This run uses the IHP SG13G2 PDK with a modified .lib file. The gates' delay, capacitance and power values were changed, so the results differ from those of the original IHP SG13G2. The other PDK files (.lef, .gds, wire RC) are unchanged.

**src/rtl/chan_select_mux.sv**
```systemverilog
// N-channel WIDTH-bit stream multiplexer with a valid/ready handshake on each side and a
// single registered output stage; the source is either a fixed select or round-robin over requesters.
module chan_select_mux #(
    parameter  int WIDTH    = 8,
    parameter  int CHANNELS = 4,
    localparam int SELW     = $clog2(CHANNELS)
) (
    input  logic                      clk,
    input  logic                      rst_n,
    input  logic [CHANNELS*WIDTH-1:0] in_data,
    input  logic [CHANNELS-1:0]       in_valid,
    output logic [CHANNELS-1:0]       in_ready,
    input  logic                      mode,
    input  logic [SELW-1:0]           select,
    output logic [WIDTH-1:0]          y,
    output logic                      y_valid,
    input  logic                      y_ready,
    output logic [SELW-1:0]           y_chan
);

    logic [WIDTH-1:0]    y_q, y_d;
    logic                y_valid_q, y_valid_d;
    logic [SELW-1:0]     y_chan_q, y_chan_d;
    logic [SELW-1:0]     rr_ptr_q, rr_ptr_d;

    logic                load_s;
    logic                grant_vld_s;
    logic [SELW-1:0]     grant_idx_s;
    logic [SELW-1:0]     cand_s;
    logic [WIDTH-1:0]    sel_data_s;
    logic [CHANNELS-1:0] in_ready_s;
    logic                transfer_s;

    // Channel index reached by stepping offs places upward from base, wrapping at CHANNELS.
    function automatic logic [SELW-1:0] wrap_add(input logic [SELW-1:0] base, input int offs);
        int t;
        t = int'(base) + offs;
        return (t >= CHANNELS) ? SELW'(t - CHANNELS) : SELW'(t);
    endfunction

    // Grant selection: fixed select (range-checked) or first requester at or above rr_ptr.
    always_comb begin
        grant_vld_s = 1'b0;
        grant_idx_s = '0;
        cand_s      = '0;
        if (mode == 1'b0) begin
            if (int'(select) < CHANNELS) begin
                grant_vld_s = 1'b1;
                grant_idx_s = select;
            end else begin
                grant_vld_s = 1'b0;
            end
        end else begin
            for (int k = 0; k < CHANNELS; k++) begin
                cand_s = wrap_add(rr_ptr_q, k);
                if (!grant_vld_s && in_valid[cand_s]) begin
                    grant_vld_s = 1'b1;
                    grant_idx_s = cand_s;
                end else begin
                    grant_vld_s = grant_vld_s;
                end
            end
        end
    end

    // Handshake: only the granted channel sees ready, and only when the output slot can load.
    always_comb begin
        load_s     = rst_n && (!y_valid_q || y_ready);
        in_ready_s = '0;
        sel_data_s = '0;
        for (int k = 0; k < CHANNELS; k++) begin
            if (grant_vld_s && (grant_idx_s == SELW'(k))) begin
                in_ready_s[k] = load_s;
                sel_data_s    = in_data[k*WIDTH +: WIDTH];
            end else begin
                in_ready_s[k] = 1'b0;
            end
        end
        transfer_s = |(in_ready_s & in_valid);
    end

    // Next state: a transfer overwrites the slot (even when it is consumed the same cycle).
    always_comb begin
        y_d       = y_q;
        y_chan_d  = y_chan_q;
        y_valid_d = y_valid_q;
        rr_ptr_d  = rr_ptr_q;
        if (transfer_s) begin
            y_d       = sel_data_s;
            y_chan_d  = grant_idx_s;
            y_valid_d = 1'b1;
            if (mode == 1'b1) begin
                rr_ptr_d = (grant_idx_s == SELW'(CHANNELS - 1)) ? '0 : grant_idx_s + SELW'(1);
            end else begin
                rr_ptr_d = rr_ptr_q;
            end
        end else if (y_valid_q && y_ready) begin
            y_valid_d = 1'b0;
        end else begin
            y_valid_d = y_valid_q;
        end
    end

    // State registers.
    always_ff @(posedge clk or negedge rst_n) begin
        if (!rst_n) begin
            y_q       <= '0;
            y_valid_q <= 1'b0;
            y_chan_q  <= '0;
            rr_ptr_q  <= '0;
        end else begin
            y_q       <= y_d;
            y_valid_q <= y_valid_d;
            y_chan_q  <= y_chan_d;
            rr_ptr_q  <= rr_ptr_d;
        end
    end

    assign in_ready = in_ready_s;
    assign y        = y_q;
    assign y_valid  = y_valid_q;
    assign y_chan   = y_chan_q;

endmodule

```
**config.mk**
```make
export PLATFORM = ihp-sg13g2
export DESIGN_NAME = chan_select_mux
export DESIGN_NICKNAME = d
export VERILOG_FILES = /design/src/rtl/chan_select_mux.sv
export SDC_FILE = /design/constraint.sdc
export NUM_CORES = 1
export LEC_CHECK = 0
export ABC_AREA = 0
export BUFFER_PORTS_ARGS = -buffer_cell sg13g2_buf_2
export CAP_MARGIN = 25
export CORE_MARGIN = 18
export CORE_UTILIZATION = 50
export CTS_CLUSTER_DIAMETER = 60
export CTS_CLUSTER_SIZE = 5
export DETAILED_ROUTE_END_ITERATION = 12
export GPL_TIMING_DRIVEN = 0
export LIB_FILES = /design/modified/sg13g2_stdcell_typ_1p20V_25C.lib
export PLACE_DENSITY_LB_ADDON = 0.3
export SYNTH_ARGS = -nofsm -noshare
export SYNTH_HDL_FRONTEND = slang
export SYNTH_SLANG_ARGS = --single-unit
export TNS_END_PERCENT = 10
```
**constraint.sdc**
```tcl
create_clock -name clk -period 2.15 [get_ports clk]
set_clock_uncertainty 0.1 [all_clocks]
set_input_delay 0.43 -clock clk [delete_from_list [all_inputs] [get_ports clk]]
set_output_delay 0.43 -clock clk [all_outputs]
set_load 0.02 [all_outputs]
```
**ihp-sg13g2_excerpts/config.mk**
```make
# From ihp-sg13g2/config.mk (excerpt)
# A value set with ?= is a default, which the design's own settings replace.
export DONT_USE_CELLS += \
sg13g2_lgcp_1 \
sg13g2_sighold \
sg13g2_slgcp_1 \
sg13g2_dfrbp_2
export IO_PLACER_V ?= Metal2
export IO_PLACER_H ?= Metal3
export MIN_ROUTING_LAYER    ?= Metal2
export MAX_ROUTING_LAYER    ?= Metal5
```
**ihp-sg13g2_excerpts/tech.lef**
```lef
# From ihp-sg13g2/lef/sg13g2_tech.lef (excerpt)
LAYER Metal2
  TYPE ROUTING ;
  DIRECTION VERTICAL ;
  PITCH 0.48 ;
  WIDTH 0.20 ;
END Metal2
LAYER Metal3
  TYPE ROUTING ;
  DIRECTION HORIZONTAL ;
  PITCH 0.42 ;
  WIDTH 0.20 ;
END Metal3
LAYER Metal4
  TYPE ROUTING ;
  DIRECTION VERTICAL ;
  PITCH 0.48 ;
  WIDTH 0.20 ;
END Metal4
LAYER Metal5
  TYPE ROUTING ;
  DIRECTION HORIZONTAL ;
  PITCH 0.42 ;
  WIDTH 0.20 ;
END Metal5
# From ihp-sg13g2/lef/sg13g2_stdcell.lef (excerpt)
SITE CoreSite
  CLASS CORE ;
  SIZE 0.48 BY 3.78 ;
END CoreSite
```
**ihp-sg13g2_excerpts/setRC.tcl**
```tcl
# From ihp-sg13g2/setRC.tcl (excerpt)
# Resistance in kohm and capacitance in pF, per um of wire. Final timing uses extracted values instead.
set_layer_rc -layer Metal2 -resistance 2.53519E-03 -capacitance 1.69121E-04
set_layer_rc -layer Metal3 -resistance 1.54329E-03 -capacitance 1.82832E-04
set_layer_rc -layer Metal4 -resistance 6.31424E-04 -capacitance 1.66454E-04
set_layer_rc -layer Metal5 -resistance 6.84051E-04 -capacitance 8.57431E-05
set_wire_rc -signal -resistance 2.07259E-03 -capacitance 1.73072E-04
set_wire_rc -clock -resistance 2.48603E-03 -capacitance 1.44812E-04
```
**ihp-sg13g2_excerpts/modified/cells.lib**
```liberty
/* Modified .lib (not the original IHP SG13G2 values) */
/* Excerpt of the modified library that the flow read. Cells: for some kinds of gate, the type with
   the most instances after synthesis of the first run. Some cells of the worst setup path after
   synthesis of the first run are included. Delay tables are given for some arcs of that path, cut
   to the rows and columns near its slews and loads. Of an arc's conditions, only those that set its
   delay on the path are kept. The other tables are samples, cut to their first index points.
   Everything else is left out. */
/* /design/modified/sg13g2_stdcell_typ_1p20V_25C.lib (modified) */
library (sg13g2_stdcell_typ_1p20V_25C) {
  delay_model : table_lookup;
  capacitive_load_unit (1,pf);
  leakage_power_unit : "1pW";
  time_unit : "1ns";
  voltage_unit : "1V";
  nom_voltage : 1.2;
  power_lut_template (POWER_7x7ds1) {
    variable_1 : input_transition_time;
    variable_2 : total_output_net_capacitance;
  }
  lu_table_template (TIMING_DELAY_7x7ds1) {
    variable_1 : input_net_transition;
    variable_2 : total_output_net_capacitance;
  }
  power_lut_template (passive_POWER_7x1ds1) {
    variable_1 : input_transition_time;
  }
  cell (sg13g2_a221oi_1) {
    area : 14.5152;
    pin (Y) {
      direction : "output";
      function : "!((A1*A2)+(B1*B2)+C1)";
      max_capacitance : 0.3;
      timing () {
        related_pin : "B2";
        timing_sense : negative_unate;
        timing_type : combinational;
        when : "(A1 * !A2 * B1 * !C1)";
        cell_fall (TIMING_DELAY_7x7ds1) {
          index_1 ("0.0186, 0.0966, 0.174");
          index_2 ("0.001, 0.0234");
          values ( \
            "0.0703402, 0.203825", \
            "0.11281, 0.256789", \
            "0.141599, 0.302764" \
          );
        }
      }
    }
    pin (A1) {
      direction : "input";
      capacitance : 0.00329287;
    }
    pin (A2) {
      direction : "input";
      capacitance : 0.00333274;
    }
    pin (B1) {
      direction : "input";
      capacitance : 0.00324623;
    }
    pin (B2) {
      direction : "input";
      capacitance : 0.00335285;
    }
    pin (C1) {
      direction : "input";
      capacitance : 0.00317005;
    }
  }
  cell (sg13g2_a22oi_1) {
    area : 10.8486;
    cell_leakage_power : 94.4282;
    pin (Y) {
      direction : "output";
      function : "!((A1*A2)+(B1*B2))";
      max_capacitance : 0.3;
    }
    pin (A1) {
      direction : "input";
      capacitance : 0.00344501;
    }
    pin (A2) {
      direction : "input";
      capacitance : 0.00343622;
    }
    pin (B1) {
      direction : "input";
      capacitance : 0.00337204;
    }
    pin (B2) {
      direction : "input";
      capacitance : 0.00334708;
    }
  }
  cell (sg13g2_and2_1) {
    area : 9.072;
    cell_leakage_power : 101.831;
    pin (X) {
      direction : "output";
      function : "(A*B)";
      max_capacitance : 0.3;
      timing () {
        related_pin : "A";
        timing_sense : positive_unate;
        timing_type : combinational;
        cell_rise (TIMING_DELAY_7x7ds1) {
          index_1 ("0.0186, 0.0966");
          index_2 ("0.001, 0.0234, 0.039");
          values ( \
            "0.0875127, 0.178308, 0.235996", \
            "0.130003, 0.222083, 0.279671" \
          );
        }
      }
    }
    pin (A) {
      direction : "input";
      capacitance : 0.00277139;
    }
    pin (B) {
      direction : "input";
      capacitance : 0.00276437;
    }
  }
  cell (sg13g2_buf_4) {
    area : 14.5152;
    cell_leakage_power : 330.607;
    pin (X) {
      direction : "output";
      function : "A";
      max_capacitance : 1.2;
      timing () {
        related_pin : "A";
        timing_sense : positive_unate;
        timing_type : combinational;
        cell_rise (TIMING_DELAY_7x7ds1) {
          index_1 ("0.0186, 0.0966, 0.174, 0.3294");
          index_2 ("0.001, 0.0936");
          values ( \
            "0.0800749, 0.165513", \
            "0.127195, 0.21397", \
            "0.160538, 0.250107", \
            "0.210198, 0.305831" \
          );
        }
      }
    }
    pin (A) {
      direction : "input";
      capacitance : 0.00359109;
    }
  }
  cell (sg13g2_dfrbpq_1) {
    area : 48.9888;
    cell_leakage_power : 367.572;
    pin (Q) {
      direction : "output";
      function : "IQ";
      max_capacitance : 0.3;
      timing () {
        related_pin : "CLK";
        timing_sense : non_unate;
        timing_type : rising_edge;
        cell_rise (TIMING_DELAY_7x7ds1) {
          index_1 ("0.0186, 0.0966, 0.174");
          index_2 ("0.001, 0.0234, 0.039");
          values ( \
            "0.131302, 0.186107, 0.222492", \
            "0.162862, 0.21815, 0.254633", \
            "0.184424, 0.23961, 0.276084" \
          );
        }
      }
    }
    pin (CLK) {
      direction : "input";
      capacitance : 0.00357289;
      internal_power () {
        rise_power (passive_POWER_7x1ds1) {
          index_1 ("0.0186, 0.0966");
          values ( \
            "0.010384, 0.0100209" \
          );
        }
      }
    }
    pin (D) {
      direction : "input";
      capacitance : 0.00183131;
    }
    pin (RESET_B) {
      direction : "input";
      capacitance : 0.00656179;
    }
    ff (IQ,IQN) {
      clear : "RESET_B'";
      clocked_on : "CLK";
      next_state : "D";
    }
  }
  cell (sg13g2_inv_1) {
    area : 5.4432;
    cell_leakage_power : 59.223;
    pin (Y) {
      direction : "output";
      function : "!(A)";
      max_capacitance : 0.3;
      timing () {
        related_pin : "A";
        timing_sense : negative_unate;
        timing_type : combinational;
        cell_rise (TIMING_DELAY_7x7ds1) {
          index_1 ("0.0186, 0.0966, 0.174");
          index_2 ("0.001, 0.0234, 0.039");
          values ( \
            "0.0269398, 0.111215, 0.167859", \
            "0.0521818, 0.166866, 0.225768", \
            "0.0647917, 0.210949, 0.27672" \
          );
        }
      }
    }
    pin (A) {
      direction : "input";
      capacitance : 0.0030395;
    }
  }
  cell (sg13g2_mux2_2) {
    area : 19.9584;
    cell_leakage_power : 433.009;
    pin (X) {
      direction : "output";
      function : "(!S*A0)+(S*A1)";
      max_capacitance : 0.6;
      timing () {
        related_pin : "A1";
        timing_sense : positive_unate;
        timing_type : combinational;
        cell_fall (TIMING_DELAY_7x7ds1) {
          index_1 ("0.0186, 0.0966, 0.174");
          index_2 ("0.001, 0.0468");
          values ( \
            "0.1452, 0.254956", \
            "0.186372, 0.296561", \
            "0.220741, 0.333445" \
          );
        }
      }
      internal_power () {
        related_pin : "S";
        rise_power (POWER_7x7ds1) {
          index_1 ("0.0186, 0.0966");
          index_2 ("0.001, 0.0468");
          values ( \
            "0.0106509, 0.0112907", \
            "0.0106238, 0.0112184" \
          );
        }
      }
    }
    pin (A0) {
      direction : "input";
      capacitance : 0.00299385;
    }
    pin (A1) {
      direction : "input";
      capacitance : 0.00310529;
    }
    pin (S) {
      direction : "input";
      capacitance : 0.00544555;
    }
  }
  cell (sg13g2_nand3_1) {
    area : 9.072;
    cell_leakage_power : 93.2877;
    pin (Y) {
      direction : "output";
      function : "!(A*B*C)";
      max_capacitance : 0.3;
      timing () {
        related_pin : "A";
        timing_sense : negative_unate;
        timing_type : combinational;
        cell_rise (TIMING_DELAY_7x7ds1) {
          index_1 ("0.0186, 0.0966");
          index_2 ("0.001, 0.0234, 0.039");
          values ( \
            "0.0202387, 0.0706159, 0.104775", \
            "0.0389424, 0.104571, 0.139828" \
          );
        }
      }
      internal_power () {
        related_pin : "C";
        rise_power (POWER_7x7ds1) {
          index_1 ("0.0186, 0.0966");
          index_2 ("0.001, 0.0234, 0.039");
          values ( \
            "0.00225852, 0.00226996, 0.00223192", \
            "0.00205463, 0.0021675, 0.00216194" \
          );
        }
      }
    }
    pin (A) {
      direction : "input";
      capacitance : 0.00348452;
    }
    pin (B) {
      direction : "input";
      capacitance : 0.00364148;
    }
    pin (C) {
      direction : "input";
      capacitance : 0.0036048;
    }
  }
  cell (sg13g2_nor2_2) {
    area : 10.8864;
    pin (Y) {
      direction : "output";
      function : "!(A+B)";
      max_capacitance : 0.3;
      timing () {
        related_pin : "B";
        timing_sense : negative_unate;
        timing_type : combinational;
        cell_rise (TIMING_DELAY_7x7ds1) {
          index_1 ("0.0186, 0.0966");
          index_2 ("0.0234, 0.039, 0.0648");
          values ( \
            "0.110242, 0.160922, 0.243935", \
            "0.147899, 0.199717, 0.283311" \
          );
        }
      }
    }
    pin (A) {
      direction : "input";
      capacitance : 0.00649972;
    }
    pin (B) {
      direction : "input";
      capacitance : 0.00627684;
    }
  }
  cell (sg13g2_nor2b_1) {
    area : 9.072;
    cell_leakage_power : 102.904;
    pin (Y) {
      direction : "output";
      function : "!(A+!B_N)";
      max_capacitance : 0.3;
    }
    pin (A) {
      direction : "input";
      capacitance : 0.0032743;
    }
    pin (B_N) {
      direction : "input";
      capacitance : 0.00253784;
    }
  }
  cell (sg13g2_o21ai_1) {
    area : 9.072;
    cell_leakage_power : 132.972;
    pin (Y) {
      direction : "output";
      function : "!((A1+A2)*B1)";
      max_capacitance : 0.3;
      timing () {
        related_pin : "A2";
        timing_sense : negative_unate;
        timing_type : combinational;
        cell_fall (TIMING_DELAY_7x7ds1) {
          index_1 ("0.0966, 0.174, 0.3294");
          index_2 ("0.001, 0.0234");
          values ( \
            "0.0738274, 0.199114", \
            "0.0888201, 0.233229", \
            "0.106556, 0.288167" \
          );
        }
      }
    }
    pin (A1) {
      direction : "input";
      capacitance : 0.00296696;
    }
    pin (A2) {
      direction : "input";
      capacitance : 0.00293973;
    }
    pin (B1) {
      direction : "input";
      capacitance : 0.00282447;
    }
  }
  cell (sg13g2_or2_1) {
    area : 9.072;
    cell_leakage_power : 119.491;
    pin (X) {
      direction : "output";
      function : "(A+B)";
      max_capacitance : 0.3;
      timing () {
        related_pin : "A";
        timing_sense : positive_unate;
        timing_type : combinational;
        cell_rise (TIMING_DELAY_7x7ds1) {
          index_1 ("0.0186, 0.0966, 0.174");
          index_2 ("0.001, 0.0234, 0.039");
          values ( \
            "0.0698947, 0.151703, 0.20556", \
            "0.115978, 0.198435, 0.252357", \
            "0.145696, 0.229231, 0.283103" \
          );
        }
      }
    }
    pin (A) {
      direction : "input";
      capacitance : 0.00204906;
    }
    pin (B) {
      direction : "input";
      capacitance : 0.00190661;
    }
  }
}
```
Results with the modified .lib:
; ---- Word level (Yosys, flattened, before mapping)
; Index checks and enable logic that the tools add are counted.
[totals]
reg_bits = 13
in_bits = 42
out_inout_bits = 15
wordCells = 78
[classes]
add_sub_neg = 8
n_lt_le_gt_ge = 8
eq_ne = 3
n_mux = 36
n_bitwise = 1
n_reduce_logical = 18
[ops]
columns = operator, n
row1 = $mux W8, 4
row2 = $mux W2, 10
row3 = $mux W1, 18
row4 = $lt A2 B3 Y1 const B, 4
row5 = $ge A3 B3 Y1 const B, 3
row6 = $logic_and A1 B1 Y1, 9
row7 = $bmux W1 S2, 4
row8 = $sub A2 B1 Y2 const B, 4
row9 = $add A2 B2 Y3 const B, 2
row10 = $and A4 B4 Y4, 1
row11 = $eq A2 B2 Y1 const B, 2
row12 = $logic_not A1 Y1, 4
row13 = $reduce_or A4 Y1, 1
row14 = $add A2 B1 Y3 const B, 1
row15 = $ge A2 B3 Y1 const B, 1
row16 = $add A2 B1 Y2 const B, 1
row17 = $eq A2 B1 Y1 const B, 1
row18 = $logic_not A2 Y1, 1
row19 = $reduce_and A2 Y1, 1
row20 = $reduce_bool A2 Y1, 1
row21 = $logic_or A1 B1 Y1, 1

; ---- Depth between registers and ports, before layout
; Gate-level depths: netlist of the first run.
[logic_depth]
ltp_word = 24
depth_mapped = 9

; ---- Least setup slack after synthesis of the first run
; Ideal clock, no wire load.
[synth_timing]
path_type = input to register
startpoint = in in_valid[2]
endpoint = reg y_q[0] (netlist: y[0])
setup_ns = 0.107
arrival_ns = 1.782
setup_slack_ns = 0.161
cell_stages = 8
n_path_buf = 1
path_cell_list = nor2b_1 -> a221oi_1 -> a221oi_1 -> buf_4 -> mux2_2 -> mux2_2 -> nor2_2 -> o21ai_1
[synth_via]
elab_chain_cells = 22
word_cells_on_any_way = 45
cone_classes = eq/ne: 3 / mux: 29 / bitwise: 1 / reduce/logical: 12
[synth_lines]
columns = element, line_no
row1 = "start, declared", 11  ; input logic [CHANNELS-1:0] in_valid,
row2 = $bmux W1 S2, 56  ; if (!grant_vld_s && in_valid[cand_s]) begin
row3 = $mux W1 (not written as such), 56
row4 = $mux W1, 56
row5 = $mux W1, 46  ; if (mode == 1'b0) begin
row6 = $logic_not A1 Y1, 56
row7 = $logic_and A1 B1 Y1, 56
row8 = $mux W1, 56
row9 = $mux W1, 46
row10 = (+3 left out), n/a
row11 = $mux W1, 46
row12 = $logic_not A1 Y1, 56
row13 = $logic_and A1 B1 Y1, 56
row14 = $mux W2, 56
row15 = $mux W2, 46
row16 = $logic_not A2 Y1, 72  ; if (grant_vld_s && (grant_idx_s == SELW'(k))) begin
row17 = $logic_and A1 B1 Y1, 72
row18 = $mux W8 (4 in a row), 72
row19 = "end signal, assigned", 112  ; y_q <= y_d;
row20 = "end, declared", 21  ; logic [WIDTH-1:0] y_q, y_d;
; Parallel ways exist; a longest one is shown, timed or not. The select of a mux whose other input is x is not followed.
; A chain may end at the register's enable or synchronous reset.

; ---- Worst setup path after layout of the first run
[layout_timing]
startpoint = reg rr_ptr_q[1]
endpoint = out in_ready[0]
[layout_via]
elab_chain_cells = 21
word_cells_on_any_way = 45
cone_classes = add/sub: 7 / order compare: 4 / mux: 26 / reduce/logical: 8
[layout_lines]
columns = element, line_no
row1 = "start, declared", 24  ; logic [SELW-1:0] rr_ptr_q, rr_ptr_d;
row2 = "start signal, assigned", 115  ; rr_ptr_q <= rr_ptr_d;
row3 = $ge A2 B3 Y1 / $sub A2 B1 Y2 (equally long branches), 38  ; return (t >= CHANNELS) ? SELW'(t - CHANNELS) : SELW'(t);
row4 = $mux W2, 38
row5 = $bmux W1 S2, 56
row6 = $mux W1 (not written as such), 56
row7 = $mux W1, 56
row8 = $mux W1, 46
row9 = $logic_not A1 Y1, 56
row10 = $logic_and A1 B1 Y1, 56
row11 = (+5 left out), n/a
row12 = $mux W1, 46
row13 = $logic_not A1 Y1, 56
row14 = $logic_and A1 B1 Y1, 56
row15 = $mux W2, 56
row16 = $mux W2, 46
row17 = $logic_not A2 Y1, 72
row18 = $logic_and A1 B1 Y1 *, 72
row19 = $mux W1 *, 72
row20 = "end, declared", 12  ; output logic [CHANNELS-1:0] in_ready,
; Mark *: on every way between the ends. The rest lies on a longest branch, timed or not. The select of a mux whose other input is x is not followed.

; ---- The excerpt's cells in the synthesized netlist of the first run
[synth_cells_by_type]
columns = cell_type, n, area_um2
row1 = nand3_1, 24, 217.7
row2 = o21ai_1, 20, 181.4
row3 = a22oi_1, 17, 184.4
row4 = dfrbpq_1, 13, 636.9
row5 = inv_1, 12, 65.3
row6 = mux2_2, 11, 219.5
row7 = a221oi_1, 5, 72.6
row8 = nor2b_1, 5, 45.4
row9 = buf_4, 3, 43.5
row10 = nor2_2, 3, 32.7
row11 = and2_1, 2, 18.1
row12 = or2_1, 1, 9.1
row13 = types not in the excerpt (15), 40, 386.5
row14 = total, 156, 2113.1

; ---- Cell delays on the worst setup path before layout of the first run
; Ideal clock, no wire load.
[synth_path_start]
path_type = input to register
input_arrival_ns = 0.4300
[synth_path_arcs]
columns = cell_type, pins, edges, input_transition_ns, fanout, load_cap_pF, cell_delay_ns
row1 = nor2b_1, B_N->Y, rise->rise, 0.0000, 1, 0.0034, 0.0867
row2 = a221oi_1, B2->Y, rise->fall, 0.0524, 2, 0.0065, 0.1224
row3 = a221oi_1, A2->Y, fall->rise, 0.1201, 1, 0.0037, 0.2536
row4 = buf_4, A->X, rise->rise, 0.1677, 10, 0.0528, 0.2078
row5 = mux2_2, S->X, rise->fall, 0.0822, 4, 0.0147, 0.2612
row6 = mux2_2, A1->X, fall->fall, 0.0669, 3, 0.0117, 0.1963
row7 = nor2_2, B->Y, fall->rise, 0.0654, 8, 0.0248, 0.1375
row8 = o21ai_1, A2->Y, rise->fall, 0.1363, 1, 0.0018, 0.0866
[synth_path_end]
arrival_ns = 1.7822
t_required_ns = 1.9434
setup_slack_ns = 0.1612

Results with the modified .lib:
==> results of run 1 <==
final cells by class:
| type | count | area [sq um] |
|---|---|---|
| Fill cell | 182 | 773 |
| Timing Repair Buffer | 87 | 927 |
| Clock buffer | 4 | 41.7 |
| Buffer | 7 | 90.7 |
| Inverter | 14 | 83.5 |
| Sequential cell | 13 | 639 |
| Multi-Input combinational cell | 122 | 1340 |
repair_timing:
| item | CTS | global route |
|---|---|---|
| pin swaps | 4 | 14 |
| hold buffers | 0 | 0 |
| gates resized for setup | 14 | 20 |
| setup endpoints to repair | 12 | 12 |
| endpoints found under the hold margin | 0 | 0 |
| setup buffers | 2 | 16 |
| gates cloned | 0 | 0 |
per-layer routing:
metal	vias up	wire, microns	GRT usage, %
Metal4	0	506	0
Metal1	767	-	-
Metal2	696	3360	21.3
Metal5	-	0	0
Metal3	78	2510	10.8
worst paths after layout:
path,slack (ps),cells after the start,endpoint
min in group asynchronous,590,2,y_chan[0]
setup / recovery,-10,10,in_ready[0]
max in group asynchronous,1320,2,y[2]
hold reg to reg,200,2,y_chan[1]
hold / removal,200,2,y_chan[1]
setup reg to reg,120,9,y[2]
synth_stat cells, types with 4 or more instances:
| cell type | number |
|---|---|
| nand3_1 | 24 |
| o21ai_1 | 20 |
| a22oi_1 | 17 |
| dfrbpq_1 | 13 |
| inv_1 | 12 |
| nand2_1 | 12 |
| mux2_2 | 11 |
| a221oi_1 | 5 |
| nor2b_1 | 5 |
| a21oi_1 | 4 |
| nand2b_1 | 4 |
per-stage QoR:
step           utilization (%)  setup TNS, ps  instances  area [sq um]  hold WS (ps)
3_5_place_dp              69.8          -3510        225          2720           172
4_1_cts                   73.2         -0.110        231          2850           194
2_1_floorplan                -              0        156          2110           185
3_3_place_gp              67.4          -1200        212          2620           169
6_report                  80.1          -16.8        247          3120           200
5_1_grt                   80.1           -380        247          3120           220
kinds of logic after synthesis:
kind of cell / after synthesis
DFF: 13
and+or+nand+nor: 63
buffers and inverters: 21
muxes: 12
AOI/OAI and AO/OA: 47
worst register-to-register path, stage by stage, from the launching register on:
cell and delay (ps):
dfrbpq_1 230, inv_2 70, a221oi_1 300, a221oi_1 230
buf_4 160, buf_8 90, mux2_2 200, mux2_2 210
nor2_2 180, o21ai_1 160
registers in the layout (all words and copies together) (netlist names):
register  count
y_valid       1
rr_ptr_q      2
y_chan        2
y             8
power groups by stage:
stage	sequential, uW	clock, uW	combinational (uW)
final	425	92.8	396
after global placement	428	0	313
after detailed placement	432	0	333
after floorplan	466	0	160
after global routing	431	101	428
after CTS	424	92.9	349
==> out/metrics.yaml, run 1 <==
status:
  status: "finished, violations left"
  violations: "negative setup slack"
cts:
  htreeDepth: 1
  root_buffer: "buf_2"
  cts.sinks: 13
  clk_latency_ps: 200
  cts_tree: "built"
  clock_path_buffers: 2
  cts_buffers: 3
  cts.clk_slew.worst_paths_ps: 90
logic_synthesis:
  synthXorXnorAreaFrac_pct: 0
  avgSynthCellArea_sq_um: 13.5
  ys_types: 27
  ys_top_cells_by_area: "dfrbpq_1 30%, mux2_2 10%, nand3_1 10%, a22oi_1 8.7%, o21ai_1 8.6%"
  ys_seq_elements: 13
  synth-main-ff-cell: "dfrbpq_1"
  syn-instance-count: 156
  yosysSeqAreaShare_pct: 30.1
  synth_top_area_share_pct: 30.1
  synth_area_sq_mm: 0.00211
  synth_top_area_cell: "dfrbpq_1"
  yosys.area_share.simple_pct: 27.6
  ys_warn_count: 1
  synth-compound-area-share_pct: 23.1
  synth.area.mux_share_pct: 11.2
  synth_comb_area_leader: "simple AND/OR/NAND/NOR gates"
  synth_nets: 198
critical_path:
  cp_slowest_cell: "a221oi_1"
  cp_cell_sequence: "buf_4 -> buf_8 -> nand2b_1 -> o21ai_1 -> a221oi_1 -> nor2_2 -> buf_4 -> nand2_1 -> nor2_1 -> buf_2"
  slowest_delay_ps: 240
  cp-start-kind: "register"
  end_kind: "output port"
  rr_startpoint: "rr_ptr_q[0]"
  crit_type: "reg -> out"
  required_ps: 1620
  cp_top_family: "buffers and inverters"
  path_common_cell: "buf_4"
  critPathBufInv: 4
  crit_path_max_fanout: 8
  crit_arrival_ps: 1630
  cp-startpoint: "rr_ptr_q[1]"
place:
  gp_congestion: 0.512
  place_ws_ps: -354
  io_buffers: 56
  hpwl_mm: 4.88
grt:
  grt_pass1_wl_mm: 9.12
  grt_pass1_vias: 1441
  overflow: 0
  grt_max_degree: 9
  antenna_found_initial: 0
  track_usage_pct: 7.65
pwr:
  seqPwrFrac_pct: 46.5
  power_uw: 914
  vdd_ir_drop_max_mv: 0.937
  cellPowerDensity_mw_per_mm2: 293
  p_clk_share_pct: 10.2
  p_leak_uw: 0.0823
  internal-power_uw: 607
  swShare_pct: 33.6
  combinationalPowerShare_pct: 43.3
  p_sw_uw: 307
finish:
  layout_commonest_cell: "buf_2"
  drive_above_1_share_pct: 41.3
  n_antenna_cell: 0
  area_growth_pct: 47.5
  mostFrequentLayoutCells: "59 x buf_2, 24 x nand3_1, 23 x buf_1"
  fin_nets: 290
timing:
  fin_ws_ps: -11.7
  rsz0062_at_grt: "yes"
  tightest_slew_ps: 384
  finalHoldViolCount: 0
  slew_headroom_pct: 84.7
  drv_fanout: 0
  max_freq_mhz: 463
  period_share_pct: 101
  fin_crit_ps: 2160
  final-setup-viol-count: 2
  slew_violations: 0
detailed_routing:
  vias_per_cell: 6.24
  ant_nets: 0
  wire_per_inst_microns: 25.8
  drt_first_pass_iters: 4
  postRouteWirelength_mm: 6.37
  drc_errors: 0
  drt-initial-drc-count: 144
  via_count: 1541
die:
  die_area_sq_mm: 0.0102
  ios: 57
  initial_core_util_pct: 54.3
  die_y_microns: 101
  rows: 16
  n_tap_cell: 0
  core_sq_mm: 0.00389
  die_x_microns: 101
worst_hold_path:
  hold_path_startpoint: "y_chan[1]"
  hold_class: "reg -> reg"
run:
  max_cap_viol_count: 0
(Power assumes the default switching activity.)
==> inputs of run 2 (changes only) <==
CORE_UTILIZATION = 51   (was 50)
CTS_BUF_LIST = sg13g2_buf_4   (was not set)
Results with the modified .lib:
==> out/metrics.yaml, run 2 (synthesized netlist as in run 1, its figures left out) <==
status:
  status: "finished clean"
critical_path:
  slowest_delay_ps: 280
  critPathBufInv: 5
  end_kind: "output port"
  crit_path_max_fanout: 8
  crit_end: "in_ready[0]"
  cp-start-kind: "register"
  reg2reg_to: "y[5]"
  cp_slowest_cell: "a221oi_1"
  reg2reg_slack_ps: 170
  cp-startpoint: "rr_ptr_q[1]"
  required_ps: 1620
  cp_cell_sequence: "buf_4 -> buf_4 -> o21ai_1 -> a221oi_1 -> buf_1 -> buf_8 -> a21oi_1 -> nor2_1 -> buf_2"
  path_common_cell: "buf_4"
  r2r_cells: 8
  cp.depth: 9
  rr_startpoint: "rr_ptr_q[0]"
  crit_arrival_ps: 1620
  crit_type: "reg -> out"
  cp_top_family: "buffers and inverters"
grt:
  antenna_found_initial: 0
  grt_pass1_wl_mm: 8.99
  grt_pass1_vias: 1406
  overflow: 0
  track_usage_pct: 8.20
  grt_max_degree: 9
timing:
  finalHoldViolCount: 0
  period_share_pct: 99.9
  final-setup-viol-count: 0
  max_freq_mhz: 466
  slew_violations: 0
  tightest_slew_ps: 347
  timing.hold.ws_ps: 181
  fin_ws_ps: 3.19
  drv_fanout: 0
  fin_crit_ps: 2150
  slew_headroom_pct: 86.1
cts:
  cts_tree: "built"
  cts.sinks: 13
  cts_buffers: 3
  cts.clk_slew.worst_paths_ps: 50
  cts_hold_buf: 0
  clk_latency_ps: 200
  root_buffer: "buf_4"
  clock_path_buffers: 2
  htreeDepth: 1
detailed_routing:
  drt-initial-drc-count: 123
  ant_nets: 0
  drc_errors: 0
  postRouteWirelength_mm: 5.96
  drt_first_pass_iters: 4
  wire_per_inst_microns: 25.0
  via_count: 1498
  vias_per_cell: 6.29
run:
  max_cap_viol_count: 0
pwr:
  vdd_ir_drop_max_mv: 1.93
  p_leak_uw: 0.0920
  power_uw: 911
  cellPowerDensity_mw_per_mm2: 306
place:
  place_inst: 225
  hpwl_mm: 4.75
  place_ws_ps: -312
  gp_congestion: 0.508
  io_buffers: 56
die:
  die_area_sq_mm: 0.0101
  n_tap_cell: 0
  ios: 57
  initial_core_util_pct: 54.7
  die_y_microns: 100
  core_sq_mm: 0.00386
  die_x_microns: 100
  rows: 16
finish:
  largest_reg_flops: 8
  layout.cells.non_filler: 238
  mostFrequentLayoutCells: "56 x buf_2, 24 x nand3_1, 20 x o21ai_1"
  fillers: 175
  drive_above_1_share_pct: 42.4
  fin_nets: 281
  layout_commonest_cell: "buf_2"
  area_growth_pct: 40.9
  n_antenna_cell: 0
worst_hold_path:
  hold_path_startpoint: "y_chan[0]"
  hold_class: "reg -> reg"
## run 2: changes by cell type in the layout (fill, tap and decap cells not counted)
| cell | change |
|---|---|
| buf_2 | -3 |
| buf_4 | +5 |
| nor2_2 | +1 |
| nor2_1 | -1 |
| buf_16 | -2 |
| buf_1 | -7 |
| buf_8 | -2 |
## run 2: routing by layer
metal | wire [microns] | vias up | track usage (%)
Metal3 | 2390 | 84 | 11.2
Metal2 | 3110 | 666 | 22.8
Metal1 | - | 748 | -
Metal4 | 456 | 0 | 0.348
Metal5 | 0 | - | 0
## run 2: per-stage QoR
stage	cell area, sq um	TNS (ps)	utilization, %
after floorplan	2110	0	-
after global placement	2620	-1110	67.9
after detailed placement	2720	-3240	70.3
after CTS	2840	0	73.6
after global routing	2980	-106	77.1
final	2980	0	77.1
## run 2: how the worst min path moves through the flow
stage / to / slack [ps] / depth (start not counted)
finish: y_chan[0] / 180 / 2
global route: y_chan[0] / 200 / 2
CTS: y_chan[0] / 180 / 2
detailed placement: y_chan[0] / 170 / 2
global placement: y_chan[1] / 170 / 2
floorplan: rr_ptr_q[0] / 190 / 2
## run 2: power by group
part           internal (uW)  switching [uW]
clock network           59.2            53.6
logic                    153             215
registers                399            30.6
## run 2: what timing repair did
item	4_1_cts	5_1_grt
pin swaps	4	10
setup buffers	4	5
endpoints found under the setup margin	12	13
resized for setup	8	19
## run 2: final cells by class
type                            count  area (sq um)  share of cell area (%)
Multi-Input combinational cell    122          1340                    45.0
Timing Repair Buffer               78           769                    25.8
Sequential cell                    13           639                    21.5
Buffer                              7          88.9                    2.99
Inverter                           14          83.5                    2.80
Clock buffer                        4          58.1                    1.95
## run 2: worst reg2reg max path, stage by stage, from the launching register on
cell      delay [ps]
dfrbpq_1         220
inv_2             70
a221oi_1         330
a221oi_1         250
buf_4            160
mux2_2           210
mux2_2           210
nor2_2           180
o21ai_1          130
==> inputs of run 3 (changes only) <==
--- a/config.mk
+++ b/config.mk
@@ -17,5 +17,5 @@
 export GPL_TIMING_DRIVEN = 0
 export LIB_FILES = /design/modified/sg13g2_stdcell_typ_1p20V_25C.lib
-export PLACE_DENSITY_LB_ADDON = 0.3
+export PLACE_DENSITY = 0.83
 export SYNTH_ARGS = -nofsm -noshare
 export SYNTH_HDL_FRONTEND = slang
--- a/constraint.sdc
+++ b/constraint.sdc
@@ -3,3 +3,3 @@
 set_input_delay 0.43 -clock clk [delete_from_list [all_inputs] [get_ports clk]]
 set_output_delay 0.43 -clock clk [all_outputs]
-set_load 0.02 [all_outputs]
+set_load 0.01 [all_outputs]
Results with the modified .lib:
==> out/metrics.yaml, run 3 (synthesized netlist as in run 1, its figures left out) <==
timing:
  tightest_slew_ps: 304
  drv_fanout: 0
  period_share_pct: 99.1
  finalHoldViolCount: 0
  fin_crit_ps: 2130
  slew_violations: 0
  tns_ps: 0
  max_freq_mhz: 469
  rsz0062_at_grt: "yes"
  final-setup-viol-count: 0
  slew_headroom_pct: 87.9
finish:
  fin_nets: 287
  area_growth_pct: 45.0
  drive_above_1_share_pct: 43.0
  utilization_pct: 79.4
  layout_commonest_cell: "buf_2"
  final_area_sq_mm: 0.00306
  largest_reg_flops: 8
  n_antenna_cell: 0
  mostFrequentLayoutCells: "60 x buf_2, 24 x nand3_1, 20 x o21ai_1"
critical_path:
  end_kind: "register"
  crit_path_max_fanout: 8
  path_common_cell: "buf_2"
  crit_type: "in -> reg"
  critPathBufInv: 7
  cp_top_family: "buffers and inverters"
  slowest_delay_ps: 240
  crit_arrival_ps: 2140
  cp-start-kind: "input pin"
  required_ps: 2150
  cp_slowest_cell: "mux2_2"
  cp_cell_sequence: "buf_2 -> buf_8 -> buf_2 -> nor2_2 -> buf_4 -> a221oi_1 -> buf_4 -> buf_16 -> mux2_2 -> mux2_2 -> nor2_2 -> buf_2 -> o21ai_1"
place:
  hpwl_mm: 4.84
  placed_cell_area_sq_mm: 0.00272
  gp_congestion: 0.505
  io_buffers: 56
die:
  core_sq_mm: 0.00386
  n_tap_cell: 0
  die_x_microns: 100
  rows: 16
  die_y_microns: 100
  die_area_sq_mm: 0.0101
  ios: 57
  initial_core_util_pct: 54.7
detailed_routing:
  postRouteWirelength_mm: 6.21
  wl_metal2_mm: 3.32
  vias_per_cell: 6.32
  drt-initial-drc-count: 160
  drt_first_pass_iters: 4
  ant_nets: 0
  via_count: 1542
  dr_wl_metal4_microns: 414
  wire_per_inst_microns: 25.4
  drc_errors: 0
  dr_wl_metal3_mm: 2.48
cts:
  root_buffer: "buf_4"
  cts.clk_slew.worst_paths_ps: 60
  clock_path_buffers: 2
  cts_tree: "built"
  htreeDepth: 1
  clk_latency_ps: 200
  cts_buffers: 3
  cts.sinks: 13
grt:
  grt_max_degree: 9
  overflow: 0
  grt_pass1_vias: 1422
  antenna_found_initial: 0
  track_usage_pct: 8.36
  grt_pass1_wl_mm: 9.24
status:
  status: "finished clean"
pwr:
  vdd_ir_drop_max_mv: 1.33
  cellPowerDensity_mw_per_mm2: 294
  p_leak_uw: 0.0894
worst_hold_path:
  hold_class: "reg -> reg"
run:
  max_cap_viol_count: 0
## run 3: changes by cell type in the layout (fill, tap and decap cells not counted), sizes merged
cell	previous run	this run
buf	89	95
## run 3: worst reg2reg max path: stages, from the launching register on
cell and delay [ps]:
dfrbpq_1 220, inv_2 70, a221oi_1 310, a221oi_1 240
buf_4 150, buf_16 90, mux2_2 200, mux2_2 200
nor2_2 100, buf_2 130, o21ai_1 80
## run 3: metal layers
metal | vias up | share of wire [%] | GRT usage (%)
Metal1 | 761 | - | -
Metal2 | 695 | 53 | 23.7
Metal3 | 86 | 40 | 11.3
Metal4 | 0 | 6.7 | 0
Metal5 | - | 0 | 0
## run 3: power by group
part	internal, uW	total, uW	switching, uW
registers	398	426	27.5
clock network	59.3	116	56.8
logic	164	359	195
## run 3: path summary, 6_finish.rpt
kind / slack [ps] / startpoint / depth (start not counted) / to
worst min-delay path: 190 / y_chan[1] / 2 / y_chan[1]
min in group asynchronous: 590 / rst_n / 2 / y[4]
worst max-delay path: 20 / mode / 13 / y[4]
max in group asynchronous: 1130 / rst_n / 3 / y[0]
worst max register to register: 160 / rr_ptr_q[0] / 10 / y[4]
worst min register to register: 190 / y_chan[1] / 2 / y_chan[1]
## run 3: what timing repair did
action,CTS,global route
pin swaps,6,12
setup buffers,7,9
setup endpoints to repair,16,13
hold buffers,0,0
resized for setup,15,17
cloned,0,0
## run 3: area by class of cell
cell class | instances | area, sq um
multi-input cells | 122 | 1350
repair buffers | 85 | 865
fillers | 164 | 797
flip-flops and latches | 13 | 637
inverters | 14 | 79.8
plain buffers | 6 | 76.2
clock buffers | 4 | 58.1
## run 3: metrics by stage
step / total power, uW / std cells / worst slack (ps) / hold slack, ps
global placement: 713 / 212 / -145 / 166
floorplan: 599 / 156 / 161 / 174
CTS: 869 / 236 / -7.81 / 188
global route: 956 / 244 / -65.7 / 209
detailed placement: 736 / 225 / -575 / 176
finish: 901 / 244 / 18.6 / 186
